===== config.mk =====
export PLATFORM = asap7
export DESIGN_NAME = datapath_controller
export DESIGN_NICKNAME = d
export VERILOG_FILES = /design/src/rtl/controller_pkg.sv /design/src/rtl/move_sequencer.sv /design/src/rtl/datapath_controller.sv
export SDC_FILE = /design/constraint.sdc
export NUM_CORES = 1
export LEC_CHECK = 0
export BUFFER_PORTS_ARGS = -buffer_cell BUFx2_ASAP7_75t_R
export CELL_PAD_IN_SITES_DETAIL_PLACEMENT = 2
export CELL_PAD_IN_SITES_GLOBAL_PLACEMENT = 2
export CORE_MARGIN = 2
export CORE_UTILIZATION = 30
export CORNER = WC
export DETAILED_ROUTE_END_ITERATION = 6
export GPL_ROUTABILITY_DRIVEN = 0
export PLACE_DENSITY = 0.84
export SETUP_SLACK_MARGIN = 40.0
export SLEW_MARGIN = 20
export SYNTH_ARGS = -nofsm -noshare
export SYNTH_HDL_FRONTEND = slang
export SYNTH_SLANG_ARGS = --single-unit
export TNS_END_PERCENT = 50

===== constraint.sdc =====
# times in ps, capacitances in fF
create_clock -name clk -period 690 [get_ports clk]
set_input_delay 0 -clock clk [delete_from_list [all_inputs] [get_ports clk]]
set_output_delay 0 -clock clk [all_outputs]
set_load 2 [all_outputs]

===== src/rtl/controller_pkg.sv =====
// Shared encodings, state type and control-word bundle for the stepper-motor
// processor control unit.
package controller_pkg;

  // Controller states. Values are fixed so that waveforms stay stable.
  typedef enum logic [2:0] {
    ST_FETCH      = 3'd0,
    ST_DECODE     = 3'd1,
    ST_MOVE_CHECK = 3'd2,
    ST_MOVE_WAIT  = 3'd3,
    ST_PAUSE_WAIT = 3'd4,
    ST_HALT       = 3'd5
  } state_e;

  // ALU operand 1 source.
  localparam logic [1:0] OP1_PC       = 2'b00;
  localparam logic [1:0] OP1_REG      = 2'b01;
  localparam logic [1:0] OP1_R0       = 2'b10;
  localparam logic [1:0] OP1_POSITION = 2'b11;

  // ALU operand 2 source.
  localparam logic [1:0] OP2_REG  = 2'b00;
  localparam logic [1:0] OP2_IMM  = 2'b01;
  localparam logic [1:0] OP2_ZERO = 2'b10;

  // Immediate source. The nibble instructions read the same instruction
  // immediate field as addi/subi (the ALU set_low/set_high modes place the
  // nibble), so IMM_NIBBLE shares its code with IMM_ARITH. This frees two
  // codes for the two motor step sizes.
  localparam logic [1:0] IMM_BRANCH = 2'b00;
  localparam logic [1:0] IMM_ARITH  = 2'b01;
  localparam logic [1:0] IMM_NIBBLE = 2'b01;
  localparam logic [1:0] IMM_STEP1  = 2'b10;
  localparam logic [1:0] IMM_STEP2  = 2'b11;

  // Register-file write address source.
  localparam logic [1:0] WA_FIELD0   = 2'b00;
  localparam logic [1:0] WA_FIELD1   = 2'b01;
  localparam logic [1:0] WA_R0       = 2'b10;
  localparam logic [1:0] WA_POSITION = 2'b11;

  // ALU add/sub select.
  localparam logic ALU_ADD = 1'b0;
  localparam logic ALU_SUB = 1'b1;

  localparam int NUM_FLAGS = 12;

  // Every datapath control signal, bundled so that each control source
  // (decode, move sequencer) can build a word starting from all zeros.
  typedef struct packed {
    logic       write_reg_file;
    logic       result_mux_select;
    logic [1:0] op1_mux_select;
    logic [1:0] op2_mux_select;
    logic       start_delay_counter;
    logic       enable_delay_counter;
    logic       commit_branch;
    logic       increment_pc;
    logic       alu_add_sub;
    logic       alu_set_low;
    logic       alu_set_high;
    logic       load_temp;
    logic       increment_temp;
    logic       decrement_temp;
    logic [1:0] select_immediate;
    logic [1:0] select_write_address;
  } ctrl_t;

  // True when exactly one decoder flag is set.
  function automatic logic is_one_hot(input logic [NUM_FLAGS-1:0] f);
    return (f != '0) && ((f & (f - NUM_FLAGS'(1))) == '0);
  endfunction

endpackage


===== src/rtl/move_sequencer.sv =====
// Step loop for movr/movrhs: holds the step size chosen at decode and
// produces the control word and state hints for MOVE_CHECK / MOVE_WAIT.
module move_sequencer
  import controller_pkg::*;
#(
  parameter int FULL_STEP = 2
) (
  input  logic  clk,
  input  logic  reset,
  input  logic  load_step,
  input  logic  half_step,
  input  logic  in_check,
  input  logic  in_wait,
  input  logic  temp_is_positive,
  input  logic  temp_is_negative,
  input  logic  temp_is_zero,
  input  logic  delay_done,
  output ctrl_t ctrl,
  output logic  go_wait,
  output logic  go_check,
  output logic  go_fetch
);

  localparam logic [1:0] FULL_STEP_SIZE = 2'(FULL_STEP);

  logic [1:0] step_size;

  // Latch the step size when a move instruction is decoded.
  always_ff @(posedge clk) begin
    if (reset) begin
      step_size <= FULL_STEP_SIZE;
    end else if (load_step) begin
      step_size <= half_step ? 2'd1 : FULL_STEP_SIZE;
    end
  end

  // One position update per MOVE_CHECK visit, then wait on the delay counter.
  always_comb begin
    ctrl     = '0;
    go_wait  = 1'b0;
    go_check = 1'b0;
    go_fetch = 1'b0;
    if (in_check) begin
      if (temp_is_zero) begin
        ctrl.increment_pc = 1'b1;
        go_fetch          = 1'b1;
      end else if (temp_is_positive || temp_is_negative) begin
        ctrl.op1_mux_select       = OP1_POSITION;
        ctrl.op2_mux_select       = OP2_IMM;
        ctrl.select_immediate     = (step_size == 2'd1) ? IMM_STEP1 : IMM_STEP2;
        ctrl.alu_add_sub          = temp_is_positive ? ALU_ADD : ALU_SUB;
        ctrl.select_write_address = WA_POSITION;
        ctrl.write_reg_file       = 1'b1;
        // Positive wins if both signs are ever reported, so only one of the
        // temp adjust strobes can fire.
        ctrl.decrement_temp       = temp_is_positive;
        ctrl.increment_temp       = !temp_is_positive;
        ctrl.start_delay_counter  = 1'b1;
        go_wait                   = 1'b1;
      end
    end else if (in_wait) begin
      ctrl.enable_delay_counter = 1'b1;
      go_check                  = delay_done;
    end
  end

endmodule


===== src/rtl/datapath_controller.sv =====
// Control unit for the stepper-motor processor: fetch/decode FSM and the
// datapath control word. Move loops are delegated to move_sequencer.
module datapath_controller
  import controller_pkg::*;
#(
  parameter bit ILLEGAL_HALT = 1'b0,
  parameter int FULL_STEP    = 2
) (
  input  logic       clk,
  input  logic       reset,
  input  logic       br,
  input  logic       brz,
  input  logic       addi,
  input  logic       subi,
  input  logic       sr0,
  input  logic       srh0,
  input  logic       clr,
  input  logic       mov,
  input  logic       mova,
  input  logic       movr,
  input  logic       movrhs,
  input  logic       pause,
  input  logic       delay_done,
  input  logic       temp_is_positive,
  input  logic       temp_is_negative,
  input  logic       temp_is_zero,
  input  logic       register0_is_zero,
  output logic       write_reg_file,
  output logic       result_mux_select,
  output logic [1:0] op1_mux_select,
  output logic [1:0] op2_mux_select,
  output logic       start_delay_counter,
  output logic       enable_delay_counter,
  output logic       commit_branch,
  output logic       increment_pc,
  output logic       alu_add_sub,
  output logic       alu_set_low,
  output logic       alu_set_high,
  output logic       load_temp,
  output logic       increment_temp,
  output logic       decrement_temp,
  output logic [1:0] select_immediate,
  output logic [1:0] select_write_address,
  output logic       halted
);

  // Handshake note: there is no valid/ready pairing here. Decoder flags are
  // qualified by the DECODE state, and delay_done is qualified by the two
  // WAIT states; a flag seen in any other state is ignored.

  state_e               state;
  state_e               next_state;
  logic [NUM_FLAGS-1:0] flags;
  logic                 legal;
  ctrl_t                dec_ctrl;
  ctrl_t                seq_ctrl;
  ctrl_t                ctrl;
  logic                 seq_go_wait;
  logic                 seq_go_check;
  logic                 seq_go_fetch;

  assign flags = {br, brz, addi, subi, sr0, srh0, clr, mov, mova, movr, movrhs, pause};
  assign legal = is_one_hot(flags);

  move_sequencer #(
    .FULL_STEP(FULL_STEP)
  ) u_move_sequencer (
    .clk              (clk),
    .reset            (reset),
    .load_step        ((state == ST_DECODE) && legal && (movr || movrhs)),
    .half_step        (movrhs),
    .in_check         (state == ST_MOVE_CHECK),
    .in_wait          (state == ST_MOVE_WAIT),
    .temp_is_positive (temp_is_positive),
    .temp_is_negative (temp_is_negative),
    .temp_is_zero     (temp_is_zero),
    .delay_done       (delay_done),
    .ctrl             (seq_ctrl),
    .go_wait          (seq_go_wait),
    .go_check         (seq_go_check),
    .go_fetch         (seq_go_fetch)
  );

  // State register; reset aborts any fetch, move or pause in progress.
  always_ff @(posedge clk) begin
    if (reset) begin
      state <= ST_FETCH;
    end else begin
      state <= next_state;
    end
  end

  // Next-state logic and the control word for the non-move states.
  always_comb begin
    next_state = state;
    dec_ctrl   = '0;
    case (state)
      ST_FETCH: begin
        // Instruction ROM latency cycle: nothing driven.
        next_state = ST_DECODE;
      end
      ST_DECODE: begin
        next_state = ST_FETCH;
        if (!legal) begin
          if (ILLEGAL_HALT) begin
            next_state = ST_HALT;
          end else begin
            dec_ctrl.increment_pc = 1'b1;
          end
        end else if (br || (brz && register0_is_zero)) begin
          dec_ctrl.op1_mux_select   = OP1_PC;
          dec_ctrl.op2_mux_select   = OP2_IMM;
          dec_ctrl.select_immediate = IMM_BRANCH;
          dec_ctrl.alu_add_sub      = ALU_ADD;
          dec_ctrl.commit_branch    = 1'b1;
        end else if (brz) begin
          dec_ctrl.increment_pc = 1'b1;
        end else if (addi || subi) begin
          dec_ctrl.op1_mux_select       = OP1_REG;
          dec_ctrl.op2_mux_select       = OP2_IMM;
          dec_ctrl.select_immediate     = IMM_ARITH;
          dec_ctrl.alu_add_sub          = subi ? ALU_SUB : ALU_ADD;
          dec_ctrl.select_write_address = WA_FIELD0;
          dec_ctrl.write_reg_file       = 1'b1;
          dec_ctrl.increment_pc         = 1'b1;
        end else if (sr0 || srh0) begin
          dec_ctrl.op1_mux_select       = OP1_R0;
          dec_ctrl.op2_mux_select       = OP2_IMM;
          dec_ctrl.select_immediate     = IMM_NIBBLE;
          dec_ctrl.alu_set_low          = sr0;
          dec_ctrl.alu_set_high         = srh0;
          dec_ctrl.select_write_address = WA_R0;
          dec_ctrl.write_reg_file       = 1'b1;
          dec_ctrl.increment_pc         = 1'b1;
        end else if (clr) begin
          dec_ctrl.op1_mux_select       = OP1_REG;
          dec_ctrl.op2_mux_select       = OP2_ZERO;
          dec_ctrl.alu_set_low          = 1'b1;
          dec_ctrl.alu_set_high         = 1'b1;
          dec_ctrl.select_write_address = WA_FIELD0;
          dec_ctrl.write_reg_file       = 1'b1;
          dec_ctrl.increment_pc         = 1'b1;
        end else if (mov) begin
          dec_ctrl.op1_mux_select       = OP1_REG;
          dec_ctrl.op2_mux_select       = OP2_ZERO;
          dec_ctrl.alu_add_sub          = ALU_ADD;
          dec_ctrl.select_write_address = WA_FIELD1;
          dec_ctrl.write_reg_file       = 1'b1;
          dec_ctrl.increment_pc         = 1'b1;
        end else if (mova) begin
          // Absolute move: write position, then settle for one delay period.
          dec_ctrl.op1_mux_select       = OP1_REG;
          dec_ctrl.op2_mux_select       = OP2_ZERO;
          dec_ctrl.alu_add_sub          = ALU_ADD;
          dec_ctrl.select_write_address = WA_POSITION;
          dec_ctrl.write_reg_file       = 1'b1;
          dec_ctrl.start_delay_counter  = 1'b1;
          next_state                    = ST_PAUSE_WAIT;
        end else if (movr || movrhs) begin
          dec_ctrl.load_temp = 1'b1;
          next_state         = ST_MOVE_CHECK;
        end else begin
          // Only pause remains once the flags are known to be one-hot.
          dec_ctrl.start_delay_counter = 1'b1;
          next_state                   = ST_PAUSE_WAIT;
        end
      end
      ST_MOVE_CHECK: begin
        if (seq_go_fetch) begin
          next_state = ST_FETCH;
        end else if (seq_go_wait) begin
          next_state = ST_MOVE_WAIT;
        end
      end
      ST_MOVE_WAIT: begin
        if (seq_go_check) begin
          next_state = ST_MOVE_CHECK;
        end
      end
      ST_PAUSE_WAIT: begin
        dec_ctrl.enable_delay_counter = 1'b1;
        if (delay_done) begin
          dec_ctrl.increment_pc = 1'b1;
          next_state            = ST_FETCH;
        end
      end
      ST_HALT: begin
        next_state = ST_HALT;
      end
      default: begin
        next_state = ST_FETCH;
      end
    endcase
  end

  // Select the active control word; reset forces it quiet so nothing pulses
  // during the reset cycle.
  always_comb begin
    ctrl = '0;
    if (!reset) begin
      if ((state == ST_MOVE_CHECK) || (state == ST_MOVE_WAIT)) begin
        ctrl = seq_ctrl;
      end else begin
        ctrl = dec_ctrl;
      end
    end
  end

  assign write_reg_file       = ctrl.write_reg_file;
  assign result_mux_select    = ctrl.result_mux_select;
  assign op1_mux_select       = ctrl.op1_mux_select;
  assign op2_mux_select       = ctrl.op2_mux_select;
  assign start_delay_counter  = ctrl.start_delay_counter;
  assign enable_delay_counter = ctrl.enable_delay_counter;
  assign commit_branch        = ctrl.commit_branch;
  assign increment_pc         = ctrl.increment_pc;
  assign alu_add_sub          = ctrl.alu_add_sub;
  assign alu_set_low          = ctrl.alu_set_low;
  assign alu_set_high         = ctrl.alu_set_high;
  assign load_temp            = ctrl.load_temp;
  assign increment_temp       = ctrl.increment_temp;
  assign decrement_temp       = ctrl.decrement_temp;
  assign select_immediate     = ctrl.select_immediate;
  assign select_write_address = ctrl.select_write_address;
  assign halted               = (state == ST_HALT) && !reset;

endmodule


==> results of run 1 <==
layout make-up:
class,instances,area share
clock buffers,4,0.0153
flip-flops and latches,5,0.0763
well taps,52,0.0794
repair buffers,39,0.149
multi-input cells,116,0.646
inverters,14,0.0321
tie cells,1,0.00229
cell usage in the layout, fill, tap and decap left out:
| cell | instances |
|---|---|
| OR5x1 | 5 |
| AOI221x1 | 1 |
| OA211x2 | 7 |
| OA21x2 | 9 |
| OR2x2 | 5 |
| INVx1 | 14 |
| OR4x1 | 11 |
| TIELOx1 | 1 |
| OR4x2 | 3 |
| AND4x1 | 3 |
| OR2x4 | 1 |
| BUFx2 | 43 |
| OA31x2 | 4 |
| AOI22x1 | 1 |
| AND3x1 | 5 |
| OA221x2 | 1 |
| AND5x1 | 1 |
| AOI21x1 | 1 |
| AO32x1 | 1 |
| NOR3x1 | 3 |
| OR5x2 | 1 |
| OAI21x1 | 2 |
| NAND2x1 | 3 |
| AND4x2 | 1 |
| DFFHQNx1 | 5 |
| OR3x1 | 10 |
| AO21x1 | 12 |
| MAJx2 | 1 |
| NOR2x1 | 14 |
| AO221x1 | 1 |
| AND2x2 | 9 |
worst max-delay path, cell delays in order (launching register included):
cell,delay (ps)
DFFHQNx1,116
INVx1,63
OR4x1,84
OR4x2,74
OR5x1,90
NOR3x1,26
BUFx2,36
cell families after synthesis:
family          after synthesis  synth area share
flops                         5            0.0932
fa+ha+maj                     1           0.00839
buf+inv                      27             0.116
other cells                   1           0.00280
simple gates                 75             0.470
compound gates               40             0.310
Yosys cell counts (2+ instances only):
cell type  count  share of area
AND2x2         9          0.050
AND3x1         5          0.028
AND4x1         3          0.020
AO21x1        12          0.067
BUFx2          8          0.037
BUFx3          2          0.011
BUFx6f         3          0.028
DFFHQNx1       5          0.093
INVx1         14          0.039
NAND2x1        3          0.017
NOR2x1        14          0.078
NOR3x1         3          0.031
OA211x2        7          0.052
OA21x2         9          0.059
OA31x2         4          0.056
OAI21x1        2          0.015
OR2x2          5          0.028
OR3x1         10          0.056
OR4x1         11          0.072
OR4x2          3          0.022
OR5x1          5          0.037
registers in the layout, summed over array words and instances, names as in the netlist:
register,count
u_move_sequencer.step_size,2
state,3
power by group:
group | leakage (nW) | internal, mW | total, mW | switching (mW)
Combinational | 223 | 0.00421 | 0.00975 | 0.00532
Sequential | 13.8 | 0.00686 | 0.00716 | 0.000281
Clock | 3.77 | 0.00452 | 0.00756 | 0.00304
Total | 241 | 0.0156 | 0.0245 | 0.00864
path summary, 6_finish.rpt:
check	start	endpoint	slack, ps	cells after the start
max reg2reg	state[2]	state[0]	249	5
min reg2reg	u_move_sequencer.step_size[1]	u_move_sequencer.step_size[1]	98	2
max	state[2]	load_temp	145	6
min	movrhs	u_move_sequencer.step_size[1]	5	3
stage by stage:
stage                     cells  power (mW)  setup slack (ps)  cell area [um^2]   util
after global placement      226      0.0168               221              18.7  0.374
after CTS                   231      0.0244               148              19.1  0.382
after global routing        231      0.0252               131              19.1  0.382
after floorplan             149      0.0143               255              15.6      -
final                       231      0.0245               145              19.1  0.382
after detailed placement    226      0.0170               213              18.7  0.374
layer usage:
| layer | wire, um | vias to the layer above | track usage |
|---|---|---|---|
| M2 | 191 | 853 | 0.101 |
| M7 | 0 | - | 0 |
| M4 | 56 | 16 | 0.0279 |
| M5 | 17 | 0 | 0.0102 |
| M3 | 244 | 83 | 0.0967 |
| M6 | 0 | 0 | 0 |
| M1 | - | 613 | - |
timing repair:
action                                 4_1_cts  5_1_grt
resized for setup                            0        0
endpoints found under the hold margin        1        0
hold buffers                                 1        0
==> flow_metrics.env, run 1 <==
export IMPL_run_status="completed"
export IMPL_cts_clk_slew_worst_paths_ps=21
export IMPL_hold_slack_ps=4.94
export IMPL_syn_nets=168
export IMPL_final_fill_count=342
export IMPL_multi_input_area_um2=12.3
export IMPL_grt_overflow=0
export IMPL_die_area_um2=126
export IMPL_yosysWarnings=1
export IMPL_end_kind="output port"
export IMPL_yosysUniqueCellTypes=33
export IMPL_area_growth_pct=22.1
export IMPL_dp_hpwl_um=434
export IMPL_grt_pass1_wl_um=816
export IMPL_vias_per_cell=6.77
export IMPL_wl_per_cell_um=2.21
export IMPL_nets=199
export IMPL_startpoint_type="flip-flop"
export IMPL_drv_cap=0
export IMPL_finalCritPeriodShare=0.790
export IMPL_cp_max_fo=8
export IMPL_crit_required_ps=690
export IMPL_drc=0
export IMPL_setup_tns_final_ps=0
export IMPL_slew_headroom=0.599
export IMPL_grt_usage=0.0486
export IMPL_drt_pass1_iterations=2
export IMPL_min_path_type="in2reg"
export IMPL_die_h_um=11.2
export IMPL_p_leak_nw=241
export IMPL_drt_iter0_markers=66
export IMPL_design_core_area_um2=50.0
export IMPL_diodes=0
export IMPL_tritoncts="built"
export IMPL_min_period_ps=545
export IMPL_maxSlewViolCount=0
export IMPL_power_density_nw_per_um2=1280
export IMPL_drt_antenna_violating_nets=0
export IMPL_numCtsBuffers=3
export IMPL_seq_area_frac_synth=0.0932
export IMPL_finClkSkew_ps=3.28
export IMPL_initial_core_util=0.313
export IMPL_grt_max_degree=12
export IMPL_port_buffers=38
export IMPL_cts_setup_buffers=0
export IMPL_vias=1565
export IMPL_synthCells=149
export IMPL_async_flop_share=0
export IMPL_die_x_um=11.2
export IMPL_clock_sinks=5
export IMPL_netlist_area_um2=15.6
export IMPL_routed_wl_um=510
export IMPL_rsz0062_at_grt="no"
export IMPL_crit_type="reg2out"
export IMPL_synth_ff_type="DFFHQNx1"
export IMPL_insertion_delay_ps=54
export IMPL_io_pins=40
export IMPL_clk_path_buf_depth=2
export IMPL_synth_avg_cell_area_um2=0.105
export IMPL_timing_fmax_mhz=1830
export IMPL_drive_gt1_frac=0.475
export IMPL_seq_area_um2=1.46
export IMPL_num_rows=26
export IMPL_report_final_setup_viol=0
export IMPL_arrival_ps=545
export IMPL_worst_slew_pin_slew_ps=128
export IMPL_finalHoldViolCount=0
export IMPL_grt_pass1_vias=1584
export IMPL_htreeDepth=1
export IMPL_cts_root_buffer="BUFx2"
export IMPL_vdd_drop_max_mv=0.191
export IMPL_ys_ff_latch=5
Power figures use the tool's default switching activity.
==> run 2, diff against run 1 <==
--- a/config.mk
+++ b/config.mk
@@ -5,15 +5,16 @@
 export SDC_FILE = /design/constraint.sdc
 export NUM_CORES = 1
 export LEC_CHECK = 0
+export ABC_AREA = 1
 export BUFFER_PORTS_ARGS = -buffer_cell BUFx2_ASAP7_75t_R
 export CELL_PAD_IN_SITES_DETAIL_PLACEMENT = 2
 export CELL_PAD_IN_SITES_GLOBAL_PLACEMENT = 2
 export CORE_MARGIN = 2
-export CORE_UTILIZATION = 30
+export CORE_UTILIZATION = 27
 export CORNER = WC
 export DETAILED_ROUTE_END_ITERATION = 6
 export GPL_ROUTABILITY_DRIVEN = 0
-export PLACE_DENSITY = 0.84
+export PLACE_DENSITY = 0.81
 export SETUP_SLACK_MARGIN = 40.0
 export SLEW_MARGIN = 20
 export SYNTH_ARGS = -nofsm -noshare
==> constraint.sdc (replaced) <==
# times in ps, capacitances in fF
create_clock -name clk -period 495 [get_ports clk]
set_input_delay 0 -clock clk [delete_from_list [all_inputs] [get_ports clk]]
set_output_delay 0 -clock clk [all_outputs]
set_load 2 [all_outputs]
==> run 2 against run 1 <==
Flip-flop and latch count unchanged; area after synthesis up 1.8%; critical path depth up 2; clock skew down 0.50 ps; critical endpoint is now select_write_address[0].
==> flow_metrics.env, run 2 <==
export IMPL_top_register="state"
export IMPL_r2r_start="state[0]"
export IMPL_synth_avg_cell_area_um2=0.103
export IMPL_seq_area_frac_synth=0.0916
export IMPL_wl_per_cell_um=1.83
export IMPL_yosysWarnings=1
export IMPL_end_kind="output port"
export IMPL_drt_antenna_violating_nets=0
export IMPL_yosysUniqueCellTypes=27
export IMPL_num_rows=27
export IMPL_drc=0
export IMPL_arrival_ps=447
export IMPL_tritoncts="built"
export IMPL_final_cell_mix="BUFx2 (56), INVx1 (25), NAND2x1 (14), NOR2x1 (13), AOI21x1 (13)"
export IMPL_die_area_um2=136
export IMPL_setup_tns_final_ps=0
export IMPL_layout_cells_most_common="BUFx2"
export IMPL_initial_core_util=0.287
export IMPL_run_status="completed"
export IMPL_die_x_um=11.7
export IMPL_worst_slew_pin_slew_ps=133
export IMPL_yosysMostFrequentCell="INVx1"
export IMPL_clock_sinks=5
export IMPL_drv_cap=0
export IMPL_synth_area_top_cells="AOI21x1 (9.5%), DFFHQNx1 (9.2%), OAI21x1 (8.8%)"
export IMPL_crit_type="reg2out"
export IMPL_htreeDepth=1
export IMPL_wl_m4_um=29
export IMPL_diodes=0
export IMPL_hold_path_startpoint="reset"
export IMPL_vias=1500
export IMPL_io_pins=40
export IMPL_top_regs="state (3), u_move_sequencer.step_size (2)"
export IMPL_reg2reg_depth=9
export IMPL_vias_per_cell=5.66
export IMPL_rsz0062_at_grt="yes"
export IMPL_min_path_type="in2reg"
export IMPL_timing_fmax_mhz=2240
export IMPL_vdd_drop_max_mv=0.429
export IMPL_synthCells=155
export IMPL_nets=231
export IMPL_port_buffers=38
export IMPL_finalHoldViolCount=0
export IMPL_slew_headroom=0.584
export IMPL_dpl_worst_slack_ps=67.9
export IMPL_largest_reg_flops=3
export IMPL_die_h_um=11.7
export IMPL_final_setup_worst_slack_ps=47.8
export IMPL_synth_top_area_frac=0.0952
export IMPL_clk_path_buf_depth=2
export IMPL_maxSlewViolCount=0
export IMPL_grt_usage=0.0428
export IMPL_cts_root_buffer="BUFx2"
export IMPL_startpoint_type="flip-flop"
export IMPL_yosys_area_top_type="AOI21x1"
export IMPL_reg2reg_to="u_move_sequencer.step_size[1]"
export IMPL_drt_pass1_iterations=2
export IMPL_numCtsBuffers=3
export IMPL_grt_pass1_vias=1492
export IMPL_drt_iter0_markers=22
export IMPL_dp_hpwl_um=405
export IMPL_reg2reg_slack_ps=90
export IMPL_drive_gt1_frac=0.493
export IMPL_wl_m2_um=203
export IMPL_async_flop_share=0
export IMPL_crit_required_ps=495
export IMPL_cts_clk_slew_worst_paths_ps=20
export IMPL_syn_nets=174
export IMPL_ys_ff_latch=5
export IMPL_holdPathStages=3
export IMPL_report_final_setup_viol=0
export IMPL_p_leak_nw=295
export IMPL_power_density_nw_per_um2=1620
export IMPL_grt_max_degree=10
export IMPL_area_growth_pct=36.6
export IMPL_m3WireLength_um=228
export IMPL_grt_overflow=0
export IMPL_grt_pass1_wl_um=756
export IMPL_routed_wl_um=484
export IMPL_min_period_ps=447
export IMPL_cp_max_fo=7
export IMPL_synth_ff_type="DFFHQNx1"
export IMPL_netlist_area_um2=15.9
export IMPL_synth_common_cells="INVx1 (26), NAND2x1 (14), NOR2x1 (14), AOI21x1 (13), OAI21x1 (12)"
export IMPL_finalCritPeriodShare=0.903
export IMPL_finClkSkew_ps=2.78
export IMPL_hold_end="u_move_sequencer.step_size[0]"
export IMPL_insertion_delay_ps=53
export IMPL_design_core_area_um2=55.5
-- run 2: cell types whose count changed after synthesis, sizes merged, moves of 6 or more --
cell / previous run / this run
OR5: 6 / 0
NAND2: 3 / 21
AOI21: 1 / 13
NOR2: 14 / 22
BUF: 13 / 2
OA211: 7 / 1
OAI21: 2 / 12
OR4: 14 / 0
INV: 14 / 30
OR3: 10 / 2
-- run 2: stage by stage --
stage          instance area [um^2]  power (mW)  std cells  utilization  hold slack (ps)
3_3_place_gp                   20.3      0.0246        247        0.365             36.5
6_report                       21.8      0.0353        265        0.392             2.42
2_1_floorplan                  15.9      0.0199        155            -             14.9
5_1_grt                        21.8      0.0368        265        0.392             4.64
4_1_cts                        21.1      0.0352        258        0.381             2.29
3_5_place_dp                   20.3      0.0247        247        0.365             36.6
-- run 2: layout make-up --
cell class,count,area [um^2]
clock buffers,4,0.292
fillers,401,33.8
inverters,30,1.46
multi-input cells,117,13.0
flip-flops and latches,5,1.46
well taps,54,1.57
tie cells,1,0.0437
repair buffers,54,3.97
-- run 2: how the worst max path moves through the flow --
stage / from / to / slack [ps] / depth (start not counted)
6_report: state[2] / select_write_address[0] / 48 / 8
2_1_floorplan: state[0] / u_move_sequencer.step_size[1] / 70 / 8
3_3_place_gp: state[2] / alu_add_sub / 68 / 11
5_1_grt: state[0] / alu_set_high / 35 / 8
4_1_cts: state[2] / alu_add_sub / 37 / 11
3_5_place_dp: state[2] / alu_add_sub / 68 / 11
-- run 2: report_power, final --
| group | total (mW) | leakage, nW | internal [mW] | switching (mW) |
|---|---|---|---|---|
| clock | 0.0103 | 3.77 | 0.00629 | 0.00400 |
| combinational | 0.0153 | 277 | 0.00563 | 0.00936 |
| sequential | 0.00969 | 13.8 | 0.00957 | 0.000102 |
-- run 2: kinds of logic (layout without fill, tap and decap cells) --
| family | after synthesis | after routing | synth area share |
|---|---|---|---|
| compound gates | 45 | 45 | 0.310 |
| buf+inv | 32 | 88 | 0.0971 |
| flops | 5 | 5 | 0.0916 |
| other cells | 1 | 1 | 0.00275 |
| simple gates | 72 | 72 | 0.498 |
-- run 2: repair_timing --
item | CTS | global route
pin swaps | 1 | 3
endpoints found under the hold margin | 3 | 0
endpoints found under the setup margin | 8 | 9
hold buffers | 2 | 0
setup buffers | 5 | 7
gates cloned | 0 | 0
gates resized for setup | 4 | 5
-- run 2: layer usage --
layer  track usage  vias up  share of wire
M4          0.0141       20          0.060
M3          0.0867       54           0.47
M5          0.0130        0          0.045
M7               0        -              0
M6               0        0              0
M2          0.0923      816           0.42
M1               -      610              -
-- run 2: worst max-delay path, cell delays in order (launching register included) --
cell and delay (ps):
DFFHQNx1 96, INVx1 29, OR2x2 37, BUFx2 36, AND3x2 67, INVx1 20
OR3x1 48, OAI21x1 23, BUFx2 35
==> run 3, diff against run 2 <==
--- a/config.mk
+++ b/config.mk
@@ -7,14 +7,12 @@
 export LEC_CHECK = 0
 export ABC_AREA = 1
 export BUFFER_PORTS_ARGS = -buffer_cell BUFx2_ASAP7_75t_R
-export CELL_PAD_IN_SITES_DETAIL_PLACEMENT = 2
-export CELL_PAD_IN_SITES_GLOBAL_PLACEMENT = 2
 export CORE_MARGIN = 2
-export CORE_UTILIZATION = 27
+export CORE_UTILIZATION = 30
 export CORNER = WC
 export DETAILED_ROUTE_END_ITERATION = 6
 export GPL_ROUTABILITY_DRIVEN = 0
-export PLACE_DENSITY = 0.81
+export PLACE_DENSITY = 0.58
 export SETUP_SLACK_MARGIN = 40.0
 export SLEW_MARGIN = 20
 export SYNTH_ARGS = -nofsm -noshare
==> run 3 against run 2 <==
Via count down 4.8%; largest power group unchanged; clock power about the same; combinational power about the same; non-clock buffer count shrank 3; routed wire length shrank 15%; final area shrank 1.7%; fmax is 0.76% higher; clock skew shrank 0.78 ps.
==> flow_metrics.env, run 3 (synthesis gave the netlist of run 2 again) <==
export IMPL_timing_fmax_mhz=2250
export IMPL_rsz0062_at_grt="yes"
export IMPL_area_growth_pct=34.3
export IMPL_worst_slew_pin_slew_ps=124
export IMPL_cts_clk_slew_worst_paths_ps=19
export IMPL_vias=1428
export IMPL_finalCritPeriodShare=0.897
export IMPL_finalHoldViolCount=0
export IMPL_clk_path_buf_depth=2
export IMPL_port_buffers=38
export IMPL_vias_per_cell=5.49
export IMPL_final_cell_mix="BUFx2 (54), INVx1 (26), NOR2x1 (14), NAND2x1 (14), AOI21x1 (13)"
export IMPL_report_final_setup_viol=0
export IMPL_die_h_um=11.3
export IMPL_nets=228
export IMPL_htreeDepth=1
export IMPL_drt_iter0_markers=16
export IMPL_slew_headroom=0.611
export IMPL_grt_pass1_wl_um=642
export IMPL_end_kind="output port"
export IMPL_min_period_ps=444
export IMPL_tritoncts="built"
export IMPL_top_regs="state (3), u_move_sequencer.step_size (2)"
export IMPL_wl_per_cell_um=1.57
export IMPL_grt_usage=0.0395
export IMPL_startpoint_type="flip-flop"
export IMPL_crit_type="reg2out"
export IMPL_drv_cap=0
export IMPL_arrival_ps=444
export IMPL_diodes=0
export IMPL_power_density_nw_per_um2=1650
export IMPL_num_rows=26
export IMPL_largest_reg_flops=3
export IMPL_drt_antenna_violating_nets=0
export IMPL_die_area_um2=127
export IMPL_numCtsBuffers=3
export IMPL_run_status="completed"
export IMPL_grt_max_degree=10
export IMPL_min_path_type="in2reg"
export IMPL_p_leak_nw=284
export IMPL_dp_hpwl_um=356
export IMPL_maxSlewViolCount=0
export IMPL_top_register="state"
export IMPL_io_pins=40
export IMPL_drc=0
export IMPL_layout_cells_most_common="BUFx2"
export IMPL_cts_root_buffer="BUFx2"
export IMPL_hold_slack_ps=1.31
export IMPL_vdd_drop_max_mv=0.530
export IMPL_cp_max_fo=6
export IMPL_grt_pass1_vias=1339
export IMPL_die_x_um=11.3
export IMPL_drt_pass1_iterations=2
export IMPL_routed_wl_um=409
export IMPL_initial_core_util=0.316
export IMPL_design_core_area_um2=50.4
export IMPL_finClkSkew_ps=2.00
export IMPL_drive_gt1_frac=0.476
export IMPL_grt_overflow=0
export IMPL_insertion_delay_ps=53
export IMPL_clock_sinks=5
export IMPL_crit_required_ps=495
export IMPL_setup_tns_final_ps=0
==> run 3: power by group <==
| part | leakage [nW] | internal (mW) | switching (mW) | total [mW] |
|---|---|---|---|---|
| sequential | 13.8 | 0.00958 | 0.0000959 | 0.00969 |
| clock | 3.77 | 0.00629 | 0.00404 | 0.0103 |
| combinational | 266 | 0.00579 | 0.00918 | 0.0152 |
==> run 3: per-layer routing <==
layer | track usage | wire [um]
M3 | 0.0699 | 176
M4 | 0.0167 | 39
M7 | 0 | 0
M6 | 0 | 0
M2 | 0.0890 | 166
M5 | 0.0178 | 28
==> run 3: worst paths after layout <==
path,startpoint,to,slack (ps),cells past startpoint
max,state[1],alu_set_low,51,7
min,reset,state[0],1,3
max reg2reg,state[1],u_move_sequencer.step_size[1],90,8
min reg2reg,u_move_sequencer.step_size[0],u_move_sequencer.step_size[0],95,3
==> run 3: what timing repair did <==
| item | in CTS | in global routing |
|---|---|---|
| setup buffers | 4 | 4 |
| hold buffers | 3 | 0 |
| pin swaps | 1 | 2 |
| endpoints found under the hold margin | 3 | 0 |
| resized for setup | 1 | 4 |
| endpoints found under the setup margin | 8 | 9 |
==> run 3: metrics by stage <==
step	cells	setup slack (ps)	power, mW	utilization	cell area, um^2
after floorplan	155	69.8	0.0199	-	15.9
after global placement	245	69.9	0.0246	0.401	20.2
after detailed placement	245	76.3	0.0246	0.401	20.2
after CTS	256	42.0	0.0350	0.417	21.0
after global routing	260	30.8	0.0369	0.424	21.4
final	260	51.1	0.0353	0.424	21.4
==> run 3: critical path: stages (launching register included) <==
cell      delay [ps]
DFFHQNx1         100
AND3x2            59
INVx1             18
OR2x2             35
OR3x1             53
NOR2x2            35
AND4x2            56
BUFx2             33
==> run 3: area by class of cell <==
class                      instances  area, um^2
inverter                          30        1.43
timing repair buffer              51        3.73
fill                             317        29.0
tie                                1      0.0437
clock buffer                       4       0.292
tap                               52        1.52
multi-input combinational        117        12.9
sequential                         5        1.46
